--- config.mk ---
export PLATFORM = asap7
export DESIGN_NAME = feature_extractor
export DESIGN_NICKNAME = d
export VERILOG_FILES = /design/src/rtl/feature_extractor.sv
export SDC_FILE = /design/constraint.sdc
export NUM_CORES = 1
export LEC_CHECK = 0
export BUFFER_PORTS_ARGS = -buffer_cell BUFx2_ASAP7_75t_R
export CORE_MARGIN = 1
export CORE_UTILIZATION = 45
export CORNER = BC
export CTS_BUF_LIST = BUFx8_ASAP7_75t_R
export CTS_CLUSTER_DIAMETER = 20
export DETAILED_ROUTE_END_ITERATION = 7
export MAX_ROUTING_LAYER = M5
export PLACE_DENSITY = 0.73
export SYNTH_ARGS = -nofsm -noshare
export SYNTH_HDL_FRONTEND = slang
export SYNTH_SLANG_ARGS = --single-unit
--- constraint.sdc ---
# times in ps, capacitances in fF
create_clock -name clk -period 995 [get_ports clk]
set_clock_uncertainty 5 [all_clocks]
set_input_delay 99.5 -clock clk [delete_from_list [all_inputs] [get_ports clk]]
set_output_delay 99.5 -clock clk [all_outputs]
set_load 2 [all_outputs]
--- src/rtl/feature_extractor.sv ---
// Row-streaming shape feature extractor for the digit perceptron front end.
// Counts straight strokes (edges) and one-column outline steps (curves) over a frame.
module feature_extractor #(
    parameter int IMG_ROWS = 8,
    parameter int RUN_MIN  = 4
) (
    input  logic       clk,
    input  logic       rst,
    input  logic [7:0] row_data,
    input  logic       row_valid,
    output logic       row_ready,
    input  logic       frame_clr,
    output logic [2:0] edges,
    output logic [3:0] curves,
    output logic       feat_valid,
    input  logic       feat_ready
);
    localparam int RW = $clog2(IMG_ROWS + 1);
    localparam int CW = $clog2(RUN_MIN + 1);

    typedef enum logic {ACCUM, HOLD} state_t;

    state_t        state_q, state_d;
    logic [RW-1:0] row_cnt_q, row_cnt_d;
    logic [CW-1:0] run_q [8];
    logic [CW-1:0] run_d [8];
    logic [CW-1:0] run_next [8];
    logic [2:0]    edge_acc_q, edge_acc_d;
    logic [3:0]    curve_acc_q, curve_acc_d;
    logic          prev_nz_q, prev_nz_d;
    logic          prev_qual_q, prev_qual_d;
    logic [2:0]    lo_prev_q, lo_prev_d;
    logic [2:0]    hi_prev_q, hi_prev_d;
    logic [2:0]    edges_q, edges_d;
    logic [3:0]    curves_q, curves_d;

    logic [8-RUN_MIN:0] win_hit;
    logic [7:0]         col_hit;
    logic               qual;
    logic               h_inc;
    logic [3:0]         v_cnt;
    logic [2:0]         lo, hi;
    logic               curve_eval;
    logic               lo_step, hi_step;
    logic [4:0]         edge_sum, curve_sum;
    logic [2:0]         edge_sat;
    logic [3:0]         curve_sat;
    logic               row_accept;

    // A row qualifies as a horizontal stroke if any RUN_MIN-wide window is all ink.
    genvar gi;
    generate
        for (gi = 0; gi <= 8 - RUN_MIN; gi++) begin : g_win
            assign win_hit[gi] = &row_data[gi +: RUN_MIN];
        end
        for (gi = 0; gi < 8; gi++) begin : g_col
            assign col_hit[gi]  = row_data[gi] && (run_q[gi] == CW'(RUN_MIN - 1));
            assign run_next[gi] = !row_data[gi] ? '0 :
                                  (run_q[gi] == CW'(RUN_MIN)) ? run_q[gi] : run_q[gi] + 1'b1;
        end
    endgenerate

    assign qual  = |win_hit;
    assign h_inc = qual && !prev_qual_q;

    always_comb begin
        v_cnt = '0;
        lo    = '0;
        hi    = '0;
        for (int i = 0; i < 8; i++) begin
            v_cnt = v_cnt + {3'b000, col_hit[i]};
        end
        for (int i = 7; i >= 0; i--) begin
            if (row_data[i]) lo = 3'(i);
        end
        for (int i = 0; i < 8; i++) begin
            if (row_data[i]) hi = 3'(i);
        end
    end

    assign curve_eval = prev_nz_q && (row_data != 8'h00);
    assign lo_step    = ({1'b0, lo} == {1'b0, lo_prev_q} + 4'd1) ||
                        ({1'b0, lo_prev_q} == {1'b0, lo} + 4'd1);
    assign hi_step    = ({1'b0, hi} == {1'b0, hi_prev_q} + 4'd1) ||
                        ({1'b0, hi_prev_q} == {1'b0, hi} + 4'd1);

    // Sum every contribution of the row first, then clamp once.
    assign edge_sum  = {2'b00, edge_acc_q} + {4'b0000, h_inc} + {1'b0, v_cnt};
    assign curve_sum = {1'b0, curve_acc_q}
                     + {4'b0000, curve_eval && lo_step}
                     + {4'b0000, curve_eval && hi_step};
    assign edge_sat  = (edge_sum > 5'd7)   ? 3'd7  : edge_sum[2:0];
    assign curve_sat = (curve_sum > 5'd15) ? 4'd15 : curve_sum[3:0];

    assign row_accept = row_valid && (state_q == ACCUM);

    always_comb begin
        state_d     = state_q;
        row_cnt_d   = row_cnt_q;
        edge_acc_d  = edge_acc_q;
        curve_acc_d = curve_acc_q;
        prev_nz_d   = prev_nz_q;
        prev_qual_d = prev_qual_q;
        lo_prev_d   = lo_prev_q;
        hi_prev_d   = hi_prev_q;
        edges_d     = edges_q;
        curves_d    = curves_q;
        for (int i = 0; i < 8; i++) begin
            run_d[i] = run_q[i];
        end

        case (state_q)
            ACCUM: begin
                if (frame_clr) begin
                    row_cnt_d   = '0;
                    edge_acc_d  = '0;
                    curve_acc_d = '0;
                    prev_nz_d   = 1'b0;
                    prev_qual_d = 1'b0;
                    lo_prev_d   = '0;
                    hi_prev_d   = '0;
                    for (int i = 0; i < 8; i++) begin
                        run_d[i] = '0;
                    end
                end else if (row_accept) begin
                    row_cnt_d   = row_cnt_q + 1'b1;
                    edge_acc_d  = edge_sat;
                    curve_acc_d = curve_sat;
                    prev_nz_d   = (row_data != 8'h00);
                    prev_qual_d = qual;
                    lo_prev_d   = lo;
                    hi_prev_d   = hi;
                    for (int i = 0; i < 8; i++) begin
                        run_d[i] = run_next[i];
                    end
                    if (row_cnt_q == RW'(IMG_ROWS - 1)) begin
                        edges_d  = edge_sat;
                        curves_d = curve_sat;
                        state_d  = HOLD;
                    end
                end
            end
            HOLD: begin
                // Results stay on edges/curves; only the working state is wiped.
                if (feat_ready) begin
                    state_d     = ACCUM;
                    row_cnt_d   = '0;
                    edge_acc_d  = '0;
                    curve_acc_d = '0;
                    prev_nz_d   = 1'b0;
                    prev_qual_d = 1'b0;
                    lo_prev_d   = '0;
                    hi_prev_d   = '0;
                    for (int i = 0; i < 8; i++) begin
                        run_d[i] = '0;
                    end
                end
            end
            default: state_d = ACCUM;
        endcase
    end

    always_ff @(posedge clk or posedge rst) begin
        if (rst) begin
            state_q     <= ACCUM;
            row_cnt_q   <= '0;
            edge_acc_q  <= '0;
            curve_acc_q <= '0;
            prev_nz_q   <= 1'b0;
            prev_qual_q <= 1'b0;
            lo_prev_q   <= '0;
            hi_prev_q   <= '0;
            edges_q     <= '0;
            curves_q    <= '0;
            for (int i = 0; i < 8; i++) begin
                run_q[i] <= '0;
            end
        end else begin
            state_q     <= state_d;
            row_cnt_q   <= row_cnt_d;
            edge_acc_q  <= edge_acc_d;
            curve_acc_q <= curve_acc_d;
            prev_nz_q   <= prev_nz_d;
            prev_qual_q <= prev_qual_d;
            lo_prev_q   <= lo_prev_d;
            hi_prev_q   <= hi_prev_d;
            edges_q     <= edges_d;
            curves_q    <= curves_d;
            for (int i = 0; i < 8; i++) begin
                run_q[i] <= run_d[i];
            end
        end
    end

    assign row_ready  = (state_q == ACCUM);
    assign feat_valid = (state_q == HOLD);
    assign edges      = edges_q;
    assign curves     = curves_q;
endmodule

==> results of run 1 <==
-- area by class of cell --
class	count	area (um^2)
clock buffer	5	0.875
clock inverter	3	0.539
fill	560	51.7
inverter	67	2.93
multi-input combinational	237	25.5
sequential	51	19.3
tap	76	2.22
tie	51	2.23
timing repair buffer	22	1.62
-- worst max path at each step --
stage                            from       endpoint  slack (ps)  depth (start not counted)
after floorplan           row_data[1]       edges[1]         511                         16
after global placement    row_data[4]  edge_acc_q[0]         498                         16
after detailed placement  row_data[4]  edge_acc_q[0]         488                         16
after CTS                 row_data[4]  edge_acc_q[0]         528                         16
after global routing      row_data[4]  edge_acc_q[0]         514                         16
final                     row_data[4]  edge_acc_q[0]         526                         16
-- report_power, final --
group | internal, mW | switching, mW | total (mW)
Combinational | 0.0251 | 0.0287 | 0.0538
Clock | 0.0256 | 0.0305 | 0.0561
Sequential | 0.0649 | 0.00828 | 0.0732
Total | 0.116 | 0.0675 | 0.183
-- cells in the final DEF, fill, tap and decap left out, types with 2 or more instances in the layout --
cell type / synthesis / layout
AND2x2: 7 / 7
AND3x1: 29 / 29
AND4x1: 17 / 17
AO21x1: 49 / 49
AO22x1: 7 / 7
AO32x1: 11 / 11
AOI21x1: 8 / 8
BUFx2: 12 / 21
BUFx8: 0 / 5
DFFASRHQNx1: 51 / 51
FAx1: 7 / 7
INVx1: 67 / 67
NAND2x1: 10 / 10
NOR2x1: 14 / 14
NOR2x2: 3 / 3
OA211x2: 6 / 6
OA21x2: 14 / 14
OA31x2: 2 / 2
OAI21x1: 10 / 10
OAI22x1: 5 / 5
OR2x2: 5 / 5
OR3x1: 8 / 8
OR4x1: 5 / 5
TIEHIx1: 1 / 51
XNOR2x2: 7 / 7
-- cell families (layout without fill, tap and decap cells) --
kind of cell | Yosys count | count (layout) | synth area share, %
other | 1 | 51 | 0.0883
adder cells (fa/ha/maj) | 8 | 8 | 3.15
AO/OA/AOI/OAI | 120 | 120 | 26.6
buffers and inverters | 88 | 97 | 9.45
AND/OR/NAND/NOR | 102 | 102 | 19.3
flip-flops | 51 | 51 | 39.0
XOR/XNOR | 7 | 7 | 2.27
-- registers in the layout, summed over array words and instances, names as in the netlist --
register     flops
prev_qual_q      1
row_cnt_q        4
curves           4
edge_acc_q       3
edges            3
hi_prev_q        3
lo_prev_q        3
feat_valid       1
curve_acc_q      4
prev_nz_q        1
run_q           24
-- worst max-delay path, delay by kind of cell --
kind,cells,cell delay (ps)
and+or+nand+nor,3,72
adders and majority gates,4,144
buffers and inverters,3,52
AOI/OAI and AO/OA,6,115
-- metrics by stage --
stage               power [mW]  hold slack (ps)  area, um^2  std cells
global route             0.190             35.7        55.2        512
CTS                      0.184             34.9        55.2        512
finish                   0.183             34.6        55.2        512
global placement         0.128             34.4        53.8        504
detailed placement       0.128             33.8        53.8        504
floorplan                0.117             32.4        51.7        427
-- routing by layer --
metal	GRT usage [%]	vias to the layer above	part of all wire [%]
M1	-	1353	-
M2	17.2	2026	37
M3	17.4	208	52
M4	1.88	20	9.1
M5	1.62	0	1.6
M6	-	0	0
M7	-	-	0
==> run_results.csv, run 1 <==
group,metric,value,unit
synthesis,yosys.area.top_type,"DFFASRHQNx1",
cts,cts_resized,0,
route,final_antenna_net_count,0,
sta,setup_tns,0,ps
synthesis,synth_common_cells,"67 x INVx1, 51 x DFFASRHQNx1, 49 x AO21x1",
critical_path,crit_slowest_cell,"FAx1",
critical_path,cp_common_cell,"FAx1",
worst_hold_path,hold_path_depth,1,
global_route,grt_pass1_vias,3278,
sta,period_share,47.1,%
cts,ctsHoldBuffers,0,
route,drt-m2-wl,356,um
floorplanning,die-area,156,um^2
synthesis,ys_seq_area_share,39.0,%
sta,setup_viol,0,
cts,clk_path_buf_depth,2,
synthesis,synth_cell_type_count,40,
cells_and_area,syn_to_final_growth,11.5,%
floorplanning,rows,38,
run_status,outcome,"finished, final reports clean",
synthesis,synthTopCellsByArea,"DFFASRHQNx1 39%, AO21x1 8.7%, INVx1 5.9%",
worst_hold_path,hold_end,"curves[0]",
sta,rsz0062_at_grt,"no",
power_and_ir_drop,ir_drop,1.78,mV
critical_path,worstRegToRegCells,13,
synthesis,synth.avg_cell_area,0.131,um^2
route,wl_m4,88,um
placed_design,gp_congestion,0.630,
critical_path,r2r-end,"edge_acc_q[0]",
placed_design,post-dp-hpwl,678,um
route,route.detailed.drc,0,
cts,htreeDepth,2,
synthesis,synth.most_common_cell,"INVx1",
route,wl_per_cell,1.90,um
power_and_ir_drop,power_leakage,26.4,nW
global_route,grt_use_total,10.3,%
critical_path,crit_path_max_incr_delay,46,ps
worst_hold_path,hp-class,"flop to flop",
critical_path,path_cells,"BUFx2 -> OA21x2 -> AO21x1 -> AO33x2 -> AND3x1 -> FAx1 -> INVx1 -> FAx1 -> INVx1 -> FAx1 -> OR4x1 -> FAx1 -> OR3x1 -> OA21x2 -> OA21x2 -> AO21x1",
synthesis,synth-main-ff-cell,"DFFASRHQNx1",
cts,tritoncts,"done",
sta,max-slew-margin-rel,33.5,%
synthesis,post-synth-top-area-fraction,39.0,%
route,drtIter0Drc,129,
floorplanning,core_area,107,um^2
sta,fmax,2130,MHz
synthesis,ys_seq_elements,51,
synthesis,mappedNetlistArea,49.5,um^2
power_and_ir_drop,p_per_area,3320,nW/um^2
global_route,grt_max_degree,52,
cts,root_buffer,"BUFx8",
floorplanning,die_h,12.5,um
critical_path,r2r-start,"run_q[9]",
critical_path,cp_data_arrival_time,489,ps
floorplanning,start_util,46.3,%
floorplanning,io-pin-count,22,
sta,fin_ws,526,ps
critical_path,cp-start-kind,"input pin",
synthesis,ys_warn_count,1,
floorplanning,die_w,12.5,um
cells_and_area,layout-drive-gt1-share,18.8,%
route,num_vias,3607,
sta,drv_slew,0,
synthesis,async_reset_ff_share,100,%
synthesis,postSynthCellCount,377,
global_route,grt_pass1_wl,1560,um
cells_and_area,nNetsFinal,455,
cells_and_area,final_core_utilization,51.6,%
route,drt_pass1_iterations,4,
global_route,grt_overflow,0,
critical_path,end_kind,"flop",
cts,cts_made_buffers,5,
placed_design,pre_cts_slack,488,ps
route,via_per_inst,7.04,
worst_hold_path,hold_path.startpoint,"curves[0]",
cts,insertion_delay,39,ps
route,route.m3.wl,510,um
cells_and_area,antenna_cells,0,
run,maxCapViolations,0,
cts,numClockSinks,51,
critical_path,reg2reg_slack,599,ps
cts,clkTransAtPathRegs,16,ps
critical_path,critPathMaxFanout,12,
sta,min_period,469,ps
sta,tightest_slew,213,ps
placed_design,port_buffers,21,
route,routed_wl,972,um
critical_path,crit_type,"input pin to flop",
critical_path,crit_required,1015,ps
sta,final_hold_viol_count,0,
cts,cts_setup_buffers,0,
Power figures use the tool's default switching activity.
==> inputs of run 2 (changes only) <==
--- a/config.mk
+++ b/config.mk
@@ -13,7 +13,7 @@
 export CTS_CLUSTER_DIAMETER = 20
 export DETAILED_ROUTE_END_ITERATION = 7
 export MAX_ROUTING_LAYER = M5
-export PLACE_DENSITY = 0.73
+export PLACE_DENSITY = 0.75
 export SYNTH_ARGS = -nofsm -noshare
 export SYNTH_HDL_FRONTEND = slang
 export SYNTH_SLANG_ARGS = --single-unit
==> constraint.sdc (replaced) <==
# times in ps, capacitances in fF
create_clock -name clk -period 430 [get_ports clk]
set_clock_uncertainty 5 [all_clocks]
set_input_delay 43 -clock clk [delete_from_list [all_inputs] [get_ports clk]]
set_output_delay 43 -clock clk [all_outputs]
set_load 2 [all_outputs]
==> run 2 against run 1 <==
Clock-buffer cell count unchanged. Die area unchanged. Combinational power rose by 140%. Largest cell class unchanged.
==> run_results.csv, run 2 (same netlist as run 1, synthesis figures left out) <==
group,metric,value,unit
run_status,outcome,"finished, final reports clean",
critical_path,crit_type,"input pin to flop",
sta,drv_slew,0,
cells_and_area,multi_input_area,25.5,um^2
critical_path,end_kind,"flop",
cells_and_area,final.fill_count,541,
sta,max-slew-margin-rel,57.2,%
cts,tritoncts,"done",
floorplanning,die_w,12.5,um
critical_path,crit_required,449,ps
cts,cts_resized,0,
worst_hold_path,hp-class,"input pin to flop",
floorplanning,core_area,107,um^2
power_and_ir_drop,power_leakage,26.9,nW
critical_path,cp_data_arrival_time,411,ps
placed_design,gp_congestion,0.644,
placed_design,post-dp-hpwl,706,um
critical_path,r2r-end,"edge_acc_q[0]",
cells_and_area,top_register,"run_q",
route,drtIter0Drc,130,
sta,rsz0062_at_grt,"no",
global_route,grt_pass1_vias,3395,
route,route.detailed.drc,0,
cts,clk_path_buf_depth,2,
placed_design,port_buffers,21,
route,routed_wl,951,um
critical_path,r2r-start,"run_q[9]",
cells_and_area,regArea,19.3,um^2
global_route,grt_pass1_wl,1600,um
cts,htreeDepth,2,
sta,fin_ws,37.6,ps
cells_and_area,syn_to_final_growth,12.5,%
route,drt-m2-wl,321,um
sta,fmax,2550,MHz
route,wl_per_cell,1.83,um
route,wl_m4,117,um
cts,clkTransAtPathRegs,17,ps
power_and_ir_drop,p_per_area,7540,nW/um^2
global_route,grt_overflow,0,
floorplanning,io-pin-count,22,
floorplanning,die-area,156,um^2
floorplanning,die_h,12.5,um
global_route,grt_max_degree,52,
cts,ctsHoldBuffers,0,
critical_path,worstSetupStartpoint,"row_data[1]",
cts,cts_made_buffers,5,
sta,tightest_slew,137,ps
cts,numClockSinks,51,
global_route,grt_use_m4,2.04,%
route,route.m3.wl,493,um
global_route,grt.busiest_layer,"M2",
route,via_per_inst,7.02,
cells_and_area,antenna_cells,0,
power_and_ir_drop,ir_drop,3.21,mV
sta,setup_viol,0,
cells_and_area,nNetsFinal,464,
sta,min_period,392,ps
route,final_antenna_net_count,0,
floorplanning,start_util,46.3,%
floorplanning,rows,38,
run,maxCapViolations,0,
global_route,use_m3,16.6,%
cts,insertion_delay,39,ps
cells_and_area,most-common-layout-cells,"67 x INVx1, 51 x DFFASRHQNx1, 51 x TIEHIx1",
placed_design,pre_cts_slack,-1.08,ps
critical_path,worstRegToRegCells,13,
global_route,grt_use_total,10.3,%
cells_and_area,largest_register_ffs,24,
route,num_vias,3655,
sta,final_hold_viol_count,0,
sta,period_share,91.3,%
critical_path,crit_path_end,"edge_acc_q[0]",
route,drt_pass1_iterations,4,
global_route,grt_use_m2,18.1,%
cts,cts_setup_buffers,0,
critical_path,cp-start-kind,"input pin",
cells_and_area,layout-drive-gt1-share,20.4,%
cts,root_buffer,"BUFx8",
critical_path,reg2reg_slack,43,ps
power_and_ir_drop,p_total,0.420,mW
critical_path,critPathMaxFanout,4,
cells_and_area,layout_commonest_cell,"INVx1",
## run 2: cell types whose count changed in the layout (fill, tap and decap cells not counted), sizes merged
cell	change
INV	+1
CKINVDC	-1
BUF	+9
## run 2: metal layers
metal  vias to the layer above  share of wire, %
M5                           0               1.9
M7                           -                 0
M3                         260                52
M4                          16                12
M1                        1371                 -
M6                           0                 0
M2                        2008                34
## run 2: cell type report
class | instances | area share (%)
clock buffer | 5 | 1.57
multi-input combinational | 237 | 45.7
tap | 76 | 3.98
clock inverter | 3 | 0.497
timing repair buffer | 31 | 4.32
tie | 51 | 4.00
sequential | 51 | 34.7
inverter | 67 | 5.26
## run 2: report_power, final
part / switching, mW / internal (mW) / leakage (nW) / total [mW]
clock: 0.0658 / 0.0578 / 0.973 / 0.124
sequential: 0.0191 / 0.150 / 5.36 / 0.169
combinational: 0.0673 / 0.0596 / 20.6 / 0.127
## run 2: worst max-delay path, stage by stage
cell    delay (ps)
BUFx2           13
OA21x2          17
AO21x1          17
AO33x2          28
AND3x1          16
FAx1            38
INVx1           14
FAx1            36
INVx1           14
FAx1            45
OR4x1           35
FAx1            24
OR3x1           21
OA21x2          20
OA21x2          17
AO21x1          11
## run 2: worst min path at each step
stage,startpoint,to,slack [ps],cells after the start
3_3_place_gp,curves[2],curves[2],34,1
5_1_grt,feat_ready,feat_valid,7,2
6_report,feat_ready,feat_valid,6,2
3_5_place_dp,curves[3],curves[3],35,1
4_1_cts,feat_ready,feat_valid,7,2
2_1_floorplan,edge_acc_q[2],edge_acc_q[2],32,1
## run 2: metrics by stage
| stage | cells | TNS, ps | util (%) | hold slack (ps) | instance area [um^2] |
|---|---|---|---|---|---|
| 2_1_floorplan | 427 | 0 | - | 32.4 | 51.7 |
| 3_3_place_gp | 513 | 0 | 51.0 | 34.4 | 54.6 |
| 3_5_place_dp | 513 | -2.11 | 51.0 | 34.6 | 54.6 |
| 4_1_cts | 521 | 0 | 52.1 | 6.88 | 55.7 |
| 5_1_grt | 521 | 0 | 52.1 | 6.73 | 55.7 |
| 6_report | 521 | 0 | 52.1 | 6.32 | 55.7 |
==> inputs of run 3 (changes only) <==
--- a/config.mk
+++ b/config.mk
@@ -6,7 +6,7 @@
 export NUM_CORES = 1
 export LEC_CHECK = 0
 export BUFFER_PORTS_ARGS = -buffer_cell BUFx2_ASAP7_75t_R
-export CORE_MARGIN = 1
+export CORE_MARGIN = 2
 export CORE_UTILIZATION = 45
 export CORNER = BC
 export CTS_BUF_LIST = BUFx8_ASAP7_75t_R
==> run 3 against run 2 <==
Register-to-register slack lost 2 ps. Via count fell by 0.79%. Critical endpoint is now edges[1]. Sequential power hardly changed. Largest power group unchanged. Cell count down 0.19%. Largest cell class unchanged. Combinational power about the same. Global-route usage decreased by 3.1 points. First-iteration DRC count is 32% lower. Die area increased by 35%.
==> run_results.csv, run 3 (same netlist as run 1, synthesis figures left out) <==
group,metric,value,unit
power_and_ir_drop,p_per_area,7460,nW/um^2
floorplanning,die_h,14.5,um
worst_hold_path,hold_end,"feat_valid",
sta,period_share,92.0,%
sta,whs,7.43,ps
critical_path,cp_data_arrival_time,415,ps
critical_path,critPathMaxFanout,4,
floorplanning,die-area,210,um^2
critical_path,worstRegToRegCells,13,
critical_path,path_cells,"BUFx2 -> OA21x2 -> AO21x1 -> AO33x2 -> AND3x1 -> FAx1 -> INVx1 -> FAx1 -> INVx1 -> FAx1 -> OR4x1 -> FAx1 -> OR3x1 -> OA21x2 -> OR3x1 -> OA21x2",
critical_path,crit_required,449,ps
placed_design,post-dp-hpwl,723,um
sta,min_period,396,ps
critical_path,crit_type,"input pin to flop",
cells_and_area,syn_to_final_growth,12.2,%
route,wl_per_cell,1.87,um
sta,max-slew-margin-rel,55.0,%
cts,numClockSinks,51,
cts,root_buffer,"BUFx8",
cts,clk_path_buf_depth,2,
cells_and_area,layout_commonest_cell,"INVx1",
placed_design,gp_congestion,0.660,
sta,setup_viol,0,
sta,drv_slew,0,
worst_hold_path,hp-class,"input pin to flop",
floorplanning,start_util,46.3,%
cts,cts_made_buffers,5,
sta,fmax,2530,MHz
cts,insertion_delay,38,ps
route,via_per_inst,6.97,
global_route,grt_pass1_vias,3235,
placed_design,port_buffers,21,
floorplanning,rows,38,
cts,clkTransAtPathRegs,15,ps
cells_and_area,nNetsFinal,463,
route,route.detailed.drc,0,
floorplanning,io-pin-count,22,
route,num_vias,3626,
critical_path,crit_slowest_cell,"FAx1",
cts,htreeDepth,2,
critical_path,end_kind,"flop",
cells_and_area,most-common-layout-cells,"67 x INVx1, 51 x DFFASRHQNx1, 51 x TIEHIx1",
cells_and_area,antenna_cells,0,
sta,final_hold_viol_count,0,
worst_hold_path,hold_path.startpoint,"feat_ready",
power_and_ir_drop,power_leakage,26.8,nW
critical_path,crit_path_max_incr_delay,46,ps
cells_and_area,final_core_utilization,52.0,%
run_status,outcome,"finished, final reports clean",
cts,cts_setup_buffers,0,
critical_path,cp_common_cell,"FAx1",
route,final_antenna_net_count,0,
floorplanning,die_w,14.5,um
floorplanning,core_area,107,um^2
cells_and_area,top_register,"run_q",
cells_and_area,largest_register_ffs,24,
global_route,grt_pass1_wl,1560,um
cts,cts_resized,0,
global_route,grt_use_total,7.23,%
power_and_ir_drop,ir_drop,3.70,mV
critical_path,r2r-end,"edges[1]",
worst_hold_path,hold_path_depth,2,
cells_and_area,layout-drive-gt1-share,20.3,%
critical_path,cp-start-kind,"input pin",
run,maxCapViolations,0,
global_route,grt_max_degree,52,
critical_path,r2r-start,"run_q[9]",
cts,tritoncts,"done",
route,drtIter0Drc,88,
cts,ctsHoldBuffers,0,
global_route,grt_overflow,0,
critical_path,reg2reg_slack,42,ps
route,routed_wl,974,um
sta,rsz0062_at_grt,"no",
route,drt_pass1_iterations,4,
sta,tightest_slew,144,ps
run 3: cell count changes in the layout (fill, tap and decap cells not counted):
cell	delta
BUFx3	-1
INVx4	-2
INVx2	+2
run 3: final cells by class:
class                      instances  area (um^2)
clock buffer                       5        0.875
tie                               51         2.23
tap                               76         2.22
multi-input combinational        237         25.5
sequential                        51         19.3
timing repair buffer              30         2.32
clock inverter                     3        0.219
fill                             537         51.4
inverter                          67         2.93
run 3: routing by layer:
metal  vias to the layer above  GRT usage (%)  wire, um  share of wire, %
M1                        1369              -         -                 -
M2                        2005           12.8       363                37
M3                         233           11.7       503                52
M4                          19           1.25        86               8.8
M5                           0           1.09        20               2.1
M6                           0              -         0                 0
M7                           -              -         0                 0
run 3: how the worst max path moves through the flow:
stage / startpoint / end / slack, ps / cells past startpoint
6_report: row_data[1] / edges[1] / 34 / 16
5_1_grt: row_data[1] / edges[1] / 25 / 16
3_3_place_gp: row_data[1] / edge_acc_q[0] / 8 / 16
3_5_place_dp: row_data[1] / edge_acc_q[0] / -4 / 16
2_1_floorplan: row_data[1] / edges[1] / 3 / 16
4_1_cts: row_data[1] / edge_acc_q[0] / 35 / 16
run 3: power breakdown:
| group | total (mW) | internal, mW | leakage [nW] | switching, mW |
|---|---|---|---|---|
| clock network | 0.118 | 0.0563 | 0.908 | 0.0621 |
| logic | 0.127 | 0.0596 | 20.5 | 0.0672 |
| registers | 0.170 | 0.150 | 5.36 | 0.0191 |
run 3: stage by stage:
step / cells / worst slack, ps / setup TNS, ps / area, um^2 / total power [mW]
2_1_floorplan: 427 / 2.76 / 0 / 51.7 / 0.270
3_3_place_gp: 512 / 8.22 / 0 / 54.5 / 0.298
3_5_place_dp: 512 / -4.07 / -15.1 / 54.5 / 0.300
4_1_cts: 520 / 35.5 / 0 / 55.6 / 0.418
5_1_grt: 520 / 24.9 / 0 / 55.6 / 0.429
6_report: 520 / 34.3 / 0 / 55.6 / 0.415
run 3: worst max-delay path: cells and delay by family:
family / cells / cell delay [ps]
compound gates: 5 / 99
buf+inv: 3 / 43
simple gates: 4 / 83
fa+ha+maj: 4 / 145
